`config.mk`:
```
export PLATFORM = ihp-sg13g2
export DESIGN_NAME = io_port_bank
export DESIGN_NICKNAME = d
export VERILOG_FILES = /design/src/rtl/io_map_pkg.sv /design/src/rtl/io_sync.sv /design/src/rtl/io_port_bank.sv
export SDC_FILE = /design/constraint.sdc
export NUM_CORES = 1
export LEC_CHECK = 0
export ABC_AREA = 1
export BUFFER_PORTS_ARGS = -buffer_cell sg13g2_buf_2
export CORE_MARGIN = 20
export CORE_UTILIZATION = 27
export DETAILED_ROUTE_END_ITERATION = 7
export GPL_ROUTABILITY_DRIVEN = 0
export PLACE_DENSITY = 0.54
export SLEW_MARGIN = 20
export SYNTH_ARGS = -nofsm -noshare
export SYNTH_HDL_FRONTEND = slang
export SYNTH_SLANG_ARGS = --single-unit
export TNS_END_PERCENT = 10
```
`constraint.sdc`:
```
create_clock -name clk -period 16.3 [get_ports clk]
set_input_delay 1.63 -clock clk [delete_from_list [all_inputs] [get_ports clk]]
set_output_delay 1.63 -clock clk [all_outputs]
set_load 0.01 [all_outputs]
```
`src/rtl/io_map_pkg.sv`:
```
// Shared address map for the CPU I/O port bank: default bases, status register
// offsets and the elaboration-time overlap helper.
package io_map_pkg;

   localparam int MAX_PORTS     = 16;

   localparam int DEF_OUT_BASE  = 'hE0;
   localparam int DEF_IN_BASE   = 'hF0;
   localparam int DEF_STAT_BASE = 'hD0;

   localparam int STAT_CHG_LO   = 0;
   localparam int STAT_CHG_HI   = 1;
   localparam int STAT_MASK_LO  = 2;
   localparam int STAT_MASK_HI  = 3;
   localparam int STAT_REGS     = 4;

   function automatic bit ranges_overlap(input int a_base, input int a_len,
                                         input int b_base, input int b_len);
      return (a_base < b_base + b_len) && (b_base < a_base + a_len);
   endfunction

endpackage

```
`src/rtl/io_sync.sv`:
```
// Single-bit multi-flop synchroniser for asynchronous port inputs.
module io_sync #(
   parameter int STAGES = 2
) (
   input  logic clk,
   input  logic reset,
   input  logic d,
   output logic q
);

   logic [STAGES-1:0] sync_reg;

   always_ff @(posedge clk or posedge reset) begin
      if (reset) begin
         sync_reg <= '0;
      end else begin
         sync_reg <= {sync_reg[STAGES-2:0], d};
      end
   end

   assign q = sync_reg[STAGES-1];

endmodule

```
`src/rtl/io_port_bank.sv`:
```
// Memory-mapped I/O port bank: registered outputs, synchronised inputs,
// sticky W1C change flags with per-port mask and a single level interrupt.
module io_port_bank
   import io_map_pkg::*;
#(
   parameter int DATA_W      = 8,
   parameter int ADDR_W      = 8,
   parameter int N_PORTS     = 16,
   parameter int OUT_BASE    = DEF_OUT_BASE,
   parameter int IN_BASE     = DEF_IN_BASE,
   parameter int STAT_BASE   = DEF_STAT_BASE,
   parameter int SYNC_STAGES = 2
) (
   input  logic                        clk,
   input  logic                        reset,
   input  logic [ADDR_W-1:0]           addr,
   input  logic                        wr_en,
   input  logic [DATA_W-1:0]           wr_data,
   output logic [DATA_W-1:0]           rd_data,
   input  logic [N_PORTS*DATA_W-1:0]   port_in,
   output logic [N_PORTS*DATA_W-1:0]   port_out,
   output logic                        irq
);

   localparam int TOTAL_W = N_PORTS * DATA_W;
   localparam int ARM_MAX = SYNC_STAGES + 1;
   localparam int ARM_W   = $clog2(ARM_MAX + 1);
   localparam logic [MAX_PORTS-1:0] PORT_MASK = MAX_PORTS'((33'h1 << N_PORTS) - 33'h1);

   if (N_PORTS < 1 || N_PORTS > MAX_PORTS || SYNC_STAGES < 2 || DATA_W < 8 ||
       ranges_overlap(OUT_BASE, N_PORTS, IN_BASE, N_PORTS) ||
       ranges_overlap(OUT_BASE, N_PORTS, STAT_BASE, STAT_REGS) ||
       ranges_overlap(IN_BASE, N_PORTS, STAT_BASE, STAT_REGS)) begin : g_param_check
      $error("io_port_bank: illegal parameter set");
   end

   logic [TOTAL_W-1:0]   sync_in;
   logic [TOTAL_W-1:0]   prev_reg;
   logic [TOTAL_W-1:0]   port_out_reg;
   logic [MAX_PORTS-1:0] chg_flag_reg;
   logic [MAX_PORTS-1:0] chg_flag_next;
   logic [MAX_PORTS-1:0] irq_mask_reg;
   logic [MAX_PORTS-1:0] chg_set;
   logic [MAX_PORTS-1:0] w1c;
   logic [ARM_W-1:0]     arm_cnt_reg;
   logic                 armed;
   logic                 irq_reg;

   genvar gi;

   for (gi = 0; gi < TOTAL_W; gi++) begin : g_sync
      io_sync #(.STAGES(SYNC_STAGES)) u_sync (
         .clk   (clk),
         .reset (reset),
         .d     (port_in[gi]),
         .q     (sync_in[gi])
      );
   end

   // Detection waits until prev_reg holds a real synchronised value, so the
   // reset-to-live transition never raises a flag.
   assign armed = (arm_cnt_reg == ARM_W'(ARM_MAX));

   for (gi = 0; gi < MAX_PORTS; gi++) begin : g_chg
      if (gi < N_PORTS) begin : g_live
         assign chg_set[gi] = armed &&
            (sync_in[gi*DATA_W +: DATA_W] != prev_reg[gi*DATA_W +: DATA_W]);
      end else begin : g_dead
         assign chg_set[gi] = 1'b0;
      end
   end

   always_comb begin
      w1c = '0;
      if (wr_en && addr == ADDR_W'(STAT_BASE + STAT_CHG_LO)) begin
         w1c[7:0] = wr_data[7:0];
      end
      if (wr_en && addr == ADDR_W'(STAT_BASE + STAT_CHG_HI)) begin
         w1c[15:8] = wr_data[7:0];
      end
   end

   // A new change in the same cycle as its W1C keeps the flag set.
   assign chg_flag_next = ((chg_flag_reg & ~w1c) | chg_set) & PORT_MASK;

   always_ff @(posedge clk or posedge reset) begin
      if (reset) begin
         port_out_reg <= '0;
         prev_reg     <= '0;
         chg_flag_reg <= '0;
         irq_mask_reg <= '0;
         arm_cnt_reg  <= '0;
         irq_reg      <= 1'b0;
      end else begin
         prev_reg     <= sync_in;
         chg_flag_reg <= chg_flag_next;
         irq_reg      <= |(chg_flag_reg & irq_mask_reg);
         if (!armed) begin
            arm_cnt_reg <= arm_cnt_reg + 1'b1;
         end
         for (int k = 0; k < N_PORTS; k++) begin
            if (wr_en && addr == ADDR_W'(OUT_BASE + k)) begin
               port_out_reg[k*DATA_W +: DATA_W] <= wr_data;
            end
         end
         if (wr_en && addr == ADDR_W'(STAT_BASE + STAT_MASK_LO)) begin
            irq_mask_reg[7:0] <= wr_data[7:0] & PORT_MASK[7:0];
         end
         if (wr_en && addr == ADDR_W'(STAT_BASE + STAT_MASK_HI)) begin
            irq_mask_reg[15:8] <= wr_data[7:0] & PORT_MASK[15:8];
         end
      end
   end

   always_comb begin
      rd_data = '0;
      for (int k = 0; k < N_PORTS; k++) begin
         if (addr == ADDR_W'(OUT_BASE + k)) begin
            rd_data = port_out_reg[k*DATA_W +: DATA_W];
         end
         if (addr == ADDR_W'(IN_BASE + k)) begin
            rd_data = sync_in[k*DATA_W +: DATA_W];
         end
      end
      if (addr == ADDR_W'(STAT_BASE + STAT_CHG_LO)) begin
         rd_data = DATA_W'(chg_flag_reg[7:0]);
      end
      if (addr == ADDR_W'(STAT_BASE + STAT_CHG_HI)) begin
         rd_data = DATA_W'(chg_flag_reg[15:8]);
      end
      if (addr == ADDR_W'(STAT_BASE + STAT_MASK_LO)) begin
         rd_data = DATA_W'(irq_mask_reg[7:0]);
      end
      if (addr == ADDR_W'(STAT_BASE + STAT_MASK_HI)) begin
         rd_data = DATA_W'(irq_mask_reg[15:8]);
      end
   end

   assign port_out = port_out_reg;
   assign irq      = irq_reg;

endmodule

```
==> flow_metrics.env, run 1 <==
export IMPL_num_fill_cells=9024
export IMPL_worstSetupPathType="in -> out"
export IMPL_area_growth_pct=19.6
export IMPL_cts_resized_gates=0
export IMPL_row_count=99
export IMPL_reg2reg_from="g_sync[38].u_sync.sync_reg[1]$_DFF_PP0_"
export IMPL_p_leak_uw=6.26
export IMPL_synthCells=1882
export IMPL_switching_share=0.155
export IMPL_synth_area_leader_cell="dfrbpq_1"
export IMPL_end_kind="output port"
export IMPL_core_um2=141000
export IMPL_crit_path_max_incr_delay_ps=300
export IMPL_ys_seq_area_frac=0.694
export IMPL_route_metal3_wl_um=50300
export IMPL_htree_levels=4
export IMPL_io_pins=284
export IMPL_finalHoldViolCount=0
export IMPL_dr_pass1_iters=5
export IMPL_seq_power_share=0.575
export IMPL_tritoncts="done"
export IMPL_wl_um=108000
export IMPL_grt_max_degree=17
export IMPL_dr_total_vias=15732
export IMPL_antenna_found_initial=0
export IMPL_worst_path_most_repeated_cell="buf_1"
export IMPL_clock_latency_ps=350
export IMPL_fin_tns_setup_ps=0
export IMPL_hold_buffers=0
export IMPL_stdcell_count=2379
export IMPL_comb_power_share=0.033
export IMPL_wl_per_cell_um=45.3
export IMPL_setup_viol=0
export IMPL_avgViaCountPerCell=6.61
export IMPL_avgSynthCellArea_um2=20.5
export IMPL_drv_fanout=1
export IMPL_fin_util=0.327
export IMPL_synth_seq_cells=547
export IMPL_cp_start_kind="input port"
export IMPL_initial_core_util=0.273
export IMPL_fin_crit_sh=0.312
export IMPL_multiInputGateArea_um2=10400
export IMPL_outcome="complete, but fails checks"
export IMPL_p_per_area_nw_per_um2=70.9
export IMPL_num_antenna_cells=0
export IMPL_max_freq_mhz=197
export IMPL_yosysUniqueCellTypes=30
export IMPL_clkPwrFrac=0.392
export IMPL_drive_gt1_frac=0.181
export IMPL_required_ps=14670
export IMPL_grt_pass1_vias=15987
export IMPL_crit_path_top_delay_cell="nor3_2"
export IMPL_die_h_um=418
export IMPL_skew_ps=29.0
export IMPL_ir_drop_mv=0.853
export IMPL_violations="max-fanout violations"
export IMPL_syn_nets=2029
export IMPL_ys_warn_count=1
export IMPL_arrival_ps=3450
export IMPL_cts_buffers=86
export IMPL_synthFlopType="dfrbpq_1"
export IMPL_wl_metal2_um=52600
export IMPL_die_w_um=418
export IMPL_clockBufferDepth=3
export IMPL_finalMaxSlewViolations=0
export IMPL_path_clk_slew_ps=20
export IMPL_yosys_area_top_type_share=0.694
export IMPL_clock_sinks=547
export IMPL_worstHoldStart="g_sync[13].u_sync.sync_reg[0]$_DFF_PP0_"
export IMPL_path_max_fanout=8
export IMPL_die_area_um2=175000
export IMPL_fin_nets=2516
export IMPL_max_slew_margin=0.845
export IMPL_regArea_um2=26800
export IMPL_worstPathCellList="buf_2 > inv_1 > nor3_2 > buf_1 > buf_1 > buf_1 > nand2_1 > o21ai_1 > nor2_1 > nor2b_1 > nand3_1 > buf_2"
export IMPL_io_buffers=283
export IMPL_grt_remaining_overflow=0
export IMPL_n_tap_cell=0
export IMPL_grtUsageTotal=0.0787
export IMPL_syn_area_um2=38600
export IMPL_synthTopCellsByArea="dfrbpq_1 69%, nand2_1 6.7%, nand3_1 5.6%, o21ai_1 4.3%, nor2_1 2.0%"
export IMPL_maxCapViolations=0
export IMPL_grt_pass1_wl_um=148000
export IMPL_postRouteAntennaNets=0
export IMPL_hp_class="reg -> reg"
export IMPL_cts_root_buf="buf_16"
export IMPL_drc=0
export IMPL_largest_reg_flops=256
export IMPL_synth_most_common_cell="dfrbpq_1"
export IMPL_p_sw_uw=507
export IMPL_max_slew_worst_pin_slew_ps=390
export IMPL_p_int_uw=2760
export IMPL_dp_hpwl_um=89500
export IMPL_placed_cells=2281
export IMPL_synthTopCellsByCount="547 x dfrbpq_1, 357 x nand2_1, 239 x nand3_1"
export IMPL_worstSetupStartpoint="addr[5]"
export IMPL_dr_first_iter_drc_count=1215
export IMPL_fin_crit_ps=5080
export IMPL_dr_wl_metal4_um=4750
export IMPL_rsz0062_at_grt="no"
export IMPL_post_cts_setup_buffers=0
worst paths after layout:
path	end	depth (start not counted)	slack (ps)
setup reg to reg	chg_flag_reg[4]$_DFF_PP0_	8	15160
hold / removal	g_sync[13].u_sync.sync_reg[1]$_DFF_PP0_	0	180
max in group asynchronous	g_sync[52].u_sync.sync_reg[1]$_DFF_PP0_	10	12770
min in group asynchronous	g_sync[121].u_sync.sync_reg[0]$_DFF_PP0_	2	1600
setup / recovery	rd_data[3]	12	11220
hold reg to reg	g_sync[13].u_sync.sync_reg[1]$_DFF_PP0_	0	180
cell families after synthesis:
group | share of synthesized area
xor gates and xnor gates | 0.0312
DFF | 0.694
and+or+nand+nor | 0.182
buffers and inverters | 0.0373
AOI/OAI and AO/OA | 0.0550
critical path, delay by kind of cell:
| family | cells | cell delay [ps] |
|---|---|---|
| AO/OA/AOI/OAI | 1 | 170 |
| buffers and inverters | 6 | 990 |
| AND/OR/NAND/NOR | 5 | 660 |
power groups by stage:
stage | registers, uW | logic, uW | clock network (uW)
after floorplan | 1940 | 50.9 | 0
after global placement | 1900 | 107 | 0
after detailed placement | 1900 | 109 | 0
after CTS | 1880 | 109 | 1290
after global routing | 1890 | 119 | 1340
final | 1880 | 108 | 1280
area by class of cell:
type	count	share of cell area
Sequential cell	547	0.581
Multi-Input combinational cell	1161	0.224
Clock buffer	98	0.0963
Timing Repair Buffer	491	0.0883
Inverter	82	0.0104
layout by cell type, fill, tap and decap left out, types with 13 or more instances in the layout:
cell,n
nand2_1,357
a22oi_1,16
nand2_2,24
buf_1,208
inv_1,74
nor2_2,13
nand4_1,18
nand3_1,239
xor2_1,40
a21oi_1,25
buf_2,283
buf_16,98
xnor2_1,43
nand2b_1,14
nor2_1,104
dfrbpq_1,547
o21ai_1,182
nor2b_1,48
layer usage:
layer,vias to the layer above,part of all wire,global-route usage
Metal5,-,0.00046,0
Metal4,21,0.044,0.00116
Metal3,574,0.47,0.133
Metal2,7490,0.49,0.186
Metal1,7647,-,-
per-stage QoR:
step / power [uW] / hold slack (ps) / cell area (um^2) / setup WS, ps
detailed placement: 2010 / 184 / 41700 / 11260
floorplan: 1990 / 184 / 38600 / 5280
CTS: 3280 / 179 / 46200 / 11240
global placement: 2000 / 187 / 41700 / 11220
global route: 3350 / 169 / 46200 / 11070
finish: 3270 / 182 / 46200 / 11220
Note: power is estimated with default switching activity, not from simulation.
==> run 2: changes to the inputs <==
==> constraint.sdc (replaced) <==
create_clock -name clk -period 5.1 [get_ports clk]
set_input_delay 0.51 -clock clk [delete_from_list [all_inputs] [get_ports clk]]
set_output_delay 0.51 -clock clk [all_outputs]
set_load 0.01 [all_outputs]
==> run 2 against run 1 <==
The run still ends with max-fanout violations unresolved. Core utilization is 0.058 points higher. Global-route usage is 0.13 points lower. Highest routed layer unchanged. Via count is 0.86% lower. Non-clock buffer count is 10 higher. First-iteration DRC count is 4.0% lower. Critical path depth is 4 higher. Total power grew to 3.2 times the previous value. Cell area is 0.18% higher. Critical endpoint is now rd_data[5]. Sequential share of layout area is 0.10 points lower.
==> flow_metrics.env, run 2 (same netlist as run 1, synthesis figures left out) <==
export IMPL_wl_per_cell_um=44.4
export IMPL_max_freq_mhz=327
export IMPL_tritoncts="done"
export IMPL_die_area_um2=175000
export IMPL_num_antenna_cells=0
export IMPL_antenna_found_initial=0
export IMPL_grt_remaining_overflow=0
export IMPL_fin_crit_ps=3060
export IMPL_hold_buffers=0
export IMPL_cts_resized_gates=0
export IMPL_clock_sinks=547
export IMPL_stdcell_count=2389
export IMPL_dp_hpwl_um=87900
export IMPL_reg2reg_from="g_sync[38].u_sync.sync_reg[1]$_DFF_PP0_"
export IMPL_ir_drop_mv=26.1
export IMPL_p_int_uw=8830
export IMPL_final_common_cell="dfrbpq_1"
export IMPL_drv_fanout=1
export IMPL_worstHoldStart="g_sync[46].u_sync.sync_reg[0]$_DFF_PP0_"
export IMPL_grt_pass1_vias=15867
export IMPL_setup_viol=0
export IMPL_p_sw_uw=1630
export IMPL_postRouteAntennaNets=0
export IMPL_area_growth_pct=19.8
export IMPL_dr_first_iter_drc_count=1167
export IMPL_hp_class="reg -> reg"
export IMPL_clockBufferDepth=3
export IMPL_regArea_um2=26800
export IMPL_path_max_fanout=7
export IMPL_max_slew_margin=0.843
export IMPL_post_place_ws_ps=2040
export IMPL_seq_power_share=0.576
export IMPL_multiInputGateArea_um2=10400
export IMPL_num_fill_cells=9018
export IMPL_clock_latency_ps=350
export IMPL_timing_rr_end="chg_flag_reg[4]$_DFF_PP0_"
export IMPL_avgViaCountPerCell=6.53
export IMPL_clkPwrFrac=0.391
export IMPL_post_cts_setup_buffers=0
export IMPL_die_w_um=418
export IMPL_required_ps=4590
export IMPL_placed_cells=2291
export IMPL_worstSetupPathType="in -> out"
export IMPL_cts_root_buf="buf_16"
export IMPL_dr_pass1_iters=5
export IMPL_finalHoldViolCount=0
export IMPL_wl_um=106000
export IMPL_finalMaxSlewViolations=0
export IMPL_fin_nets=2526
export IMPL_setup_slack_ps=2040
export IMPL_cp_start_kind="input port"
export IMPL_min_to="g_sync[46].u_sync.sync_reg[1]$_DFF_PP0_"
export IMPL_grt_pass1_wl_um=145000
export IMPL_max_slew_worst_pin_slew_ps=393
export IMPL_arrival_ps=2550
export IMPL_fin_crit_sh=0.599
export IMPL_drive_gt1_frac=0.182
export IMPL_p_leak_uw=6.25
export IMPL_io_buffers=283
export IMPL_initial_core_util=0.273
export IMPL_r2r_slack_ps=3820
export IMPL_hold_depth=0
export IMPL_cts_buffers=86
export IMPL_violations="max-fanout violations"
export IMPL_end_kind="output port"
export IMPL_n_tap_cell=0
export IMPL_comb_power_share=0.033
export IMPL_grtUsageTotal=0.0774
export IMPL_skew_ps=14.2
export IMPL_grt_max_degree=17
export IMPL_holdWs_ps=185
export IMPL_fin_area_um2=46200
export IMPL_largest_reg_flops=256
export IMPL_htree_levels=4
export IMPL_path_clk_slew_ps=20
export IMPL_reg2regPathDepth=8
export IMPL_p_per_area_nw_per_um2=226
export IMPL_maxCapViolations=0
export IMPL_io_pins=284
export IMPL_switching_share=0.155
export IMPL_post_dp_cell_area_um2=41800
export IMPL_final_cell_mix="547 x dfrbpq_1, 357 x nand2_1, 285 x buf_2"
export IMPL_drc=0
export IMPL_rsz0062_at_grt="no"
export IMPL_row_count=99
export IMPL_outcome="complete, but fails checks"
export IMPL_core_um2=141000
export IMPL_fin_tns_setup_ps=0
export IMPL_die_h_um=418
export IMPL_dr_total_vias=15596
run 2: power groups by stage:
stage                     logic [uW]  clock network (uW)  registers (uW)
after floorplan                  162                   0            6050
after global placement           341                   0            6060
after detailed placement         347                   0            6060
after CTS                        349                4120            6020
after global routing             380                4280            6040
final                            345                4090            6020
run 2: how the worst max path moves through the flow:
stage / startpoint / to / slack, ps / cells after the start
final: addr[7] / rd_data[5] / 2040 / 16
after global routing: addr[7] / rd_data[5] / 1810 / 16
after CTS: addr[7] / rd_data[5] / 2030 / 16
after detailed placement: addr[7] / rd_data[5] / 2040 / 16
after global placement: addr[5] / rd_data[5] / 2050 / 16
after floorplan: reset / arm_cnt_reg[0]$_DFFE_PP0N_ / 2040 / 1
run 2: metrics by stage:
| step | utilization | power, uW |
|---|---|---|
| 2_1_floorplan | - | 6210 |
| 3_3_place_gp | 0.296 | 6400 |
| 3_5_place_dp | 0.296 | 6410 |
| 4_1_cts | 0.327 | 10500 |
| 5_1_grt | 0.327 | 10700 |
| 6_report | 0.327 | 10500 |
run 2: worst max-delay path: stages:
cell and delay (ps):
buf_2 60, nand2_2 80, nor3_2 300, buf_1 230, buf_1 170, buf_1 180, buf_1 170, buf_1 160
buf_1 160, nand3_1 90, o21ai_1 60, nor2_1 70, nand2_1 40, nor2_1 40, nand3_1 110, buf_2 130
run 2: final cells by class:
cell class | count | share of cell area
Clock buffer | 98 | 0.0961
Inverter | 82 | 0.0105
Multi-Input combinational cell | 1161 | 0.224
Sequential cell | 547 | 0.580
Timing Repair Buffer | 501 | 0.0898
run 2: metal layers:
layer   vias up  wire length, um  track usage
Metal1     7666                -            -
Metal2     7380            51800        0.180
Metal3      535            50000        0.132
Metal4       15             4120      0.00200
Metal5        -              118            0
==> run 3: changes to the inputs <==
==> constraint.sdc (replaced) <==
create_clock -name clk -period 3.2 [get_ports clk]
set_input_delay 0.32 -clock clk [delete_from_list [all_inputs] [get_ports clk]]
set_output_delay 0.32 -clock clk [all_outputs]
set_load 0.01 [all_outputs]
==> run 3 against run 2 <==
The run still ends with max-fanout violations unresolved. Wire length grew 1.6%. Total power grew 60%. Sequential power grew 59%. Core utilization grew 1.3 points. Via count grew 3.7%. Cell area grew 4.0%. Critical endpoint is now rd_data[1].
==> flow_metrics.env, run 3 (same netlist as run 1, synthesis figures left out) <==
export IMPL_die_h_um=418
export IMPL_drv_fanout=1
export IMPL_dr_wl_metal4_um=4640
export IMPL_avgViaCountPerCell=6.47
export IMPL_max_freq_mhz=426
export IMPL_regArea_um2=26800
export IMPL_dp_hpwl_um=89300
export IMPL_final_common_cell="dfrbpq_1"
export IMPL_grt_pass1_wl_um=147000
export IMPL_die_area_um2=175000
export IMPL_clockBufferDepth=3
export IMPL_reg2regPathDepth=6
export IMPL_dr_pass1_iters=5
export IMPL_core_um2=141000
export IMPL_setup_slack_ps=851
export IMPL_stdcell_count=2501
export IMPL_hold_depth=1
export IMPL_wl_metal2_um=52100
export IMPL_grt_remaining_overflow=0
export IMPL_wl_per_cell_um=43.1
export IMPL_setup_viol=0
export IMPL_fin_nets=2637
export IMPL_cts_root_buf="buf_16"
export IMPL_r2r_slack_ps=2020
export IMPL_finalHoldViolCount=0
export IMPL_multiInputGateArea_um2=10400
export IMPL_ir_drop_mv=8.26
export IMPL_arrival_ps=2030
export IMPL_fin_crit_sh=0.734
export IMPL_n_tap_cell=0
export IMPL_area_growth_pct=24.6
export IMPL_path_clk_slew_ps=20
export IMPL_rsz0062_at_grt="no"
export IMPL_grtUsageTotal=0.0781
export IMPL_worstHoldStart="port_in[103]"
export IMPL_clock_latency_ps=350
export IMPL_violations="max-fanout violations"
export IMPL_fin_util=0.340
export IMPL_cts_buffers=86
export IMPL_hp_class="in -> reg"
export IMPL_dr_first_iter_drc_count=1199
export IMPL_skew_ps=25.2
export IMPL_worstSetupStartpoint="addr[5]"
export IMPL_power_total_uw=16800
export IMPL_postRouteAntennaNets=0
export IMPL_drive_gt1_frac=0.176
export IMPL_die_w_um=418
export IMPL_htree_levels=4
export IMPL_worstSetupPathType="in -> out"
export IMPL_required_ps=2880
export IMPL_path_max_fanout=8
export IMPL_post_place_ws_ps=899
export IMPL_route_metal3_wl_um=50700
export IMPL_io_pins=284
export IMPL_max_slew_worst_pin_slew_ps=480
export IMPL_reg2reg_from="arm_cnt_reg[1]$_DFFE_PP0N_"
export IMPL_tritoncts="done"
export IMPL_finalMaxSlewViolations=0
export IMPL_io_buffers=283
export IMPL_drc=0
export IMPL_antenna_found_initial=0
export IMPL_maxCapViolations=0
export IMPL_grt_pass1_vias=16011
export IMPL_end_kind="output port"
export IMPL_row_count=99
export IMPL_largest_reg_flops=256
export IMPL_timing_rr_end="chg_flag_reg[4]$_DFF_PP0_"
export IMPL_max_slew_margin=0.809
export IMPL_fin_crit_ps=2350
export IMPL_dr_total_vias=16169
export IMPL_wl_um=108000
export IMPL_initial_core_util=0.273
export IMPL_min_to="g_sync[103].u_sync.sync_reg[0]$_DFF_PP0_"
export IMPL_placed_cells=2293
export IMPL_final_cell_mix="547 x dfrbpq_1, 357 x nand2_1, 289 x buf_2"
export IMPL_cp_start_kind="input port"
export IMPL_fin_tns_setup_ps=0
export IMPL_grt_max_degree=17
export IMPL_outcome="complete, but fails checks"
export IMPL_clock_sinks=547
export IMPL_p_leak_uw=6.19
export IMPL_num_fill_cells=8838
export IMPL_p_per_area_nw_per_um2=348
run 3: layout make-up:
| class | instances | area share |
|---|---|---|
| Inverter | 82 | 0.0101 |
| Clock buffer | 98 | 0.0925 |
| Antenna cell | 1 | 0.000113 |
| Multi-Input combinational cell | 1161 | 0.215 |
| Sequential cell | 547 | 0.557 |
| Timing Repair Buffer | 612 | 0.124 |
run 3: through the flow:
step	hold WS (ps)	instance area (um^2)
floorplan	184	38600
global placement	187	41800
detailed placement	184	41800
CTS	1.95	47300
global route	1.49	48100
finish	79.6	48100
run 3: worst max-delay path, cell delays in order:
cell and delay [ps]:
buf_2 60, inv_1 50, nor3_2 340, buf_2 260
buf_1 200, nand2_1 130, o21ai_1 230, nor2_1 110
nand2_1 50, nor2_1 30, nand3_1 110, buf_2 130
run 3: routing by layer:
metal | share of wire | GRT usage | vias to the layer above
Metal5 | 0.0026 | 0.000327 | -
Metal4 | 0.043 | 0.00190 | 14
Metal3 | 0.47 | 0.132 | 604
Metal2 | 0.48 | 0.183 | 7657
Metal1 | - | - | 7894
run 3: timing repair:
item,CTS,global route
setup buffers,0,0
resized for setup,0,0
hold endpoints to repair,60,49
hold buffers,60,49
run 3: worst max path at each step:
stage	endpoint	slack, ps	depth (start not counted)
finish	rd_data[1]	850	12
global placement	rd_data[1]	870	12
CTS	rd_data[1]	890	12
global route	rd_data[1]	750	12
floorplan	arm_cnt_reg[0]$_DFFE_PP0N_	330	1
detailed placement	rd_data[1]	900	12
run 3: where the power goes:
part | switching (uW) | total (uW) | internal [uW]
combinational | 356 | 636 | 279
sequential | 177 | 9600 | 9420
clock | 2070 | 6520 | 4440
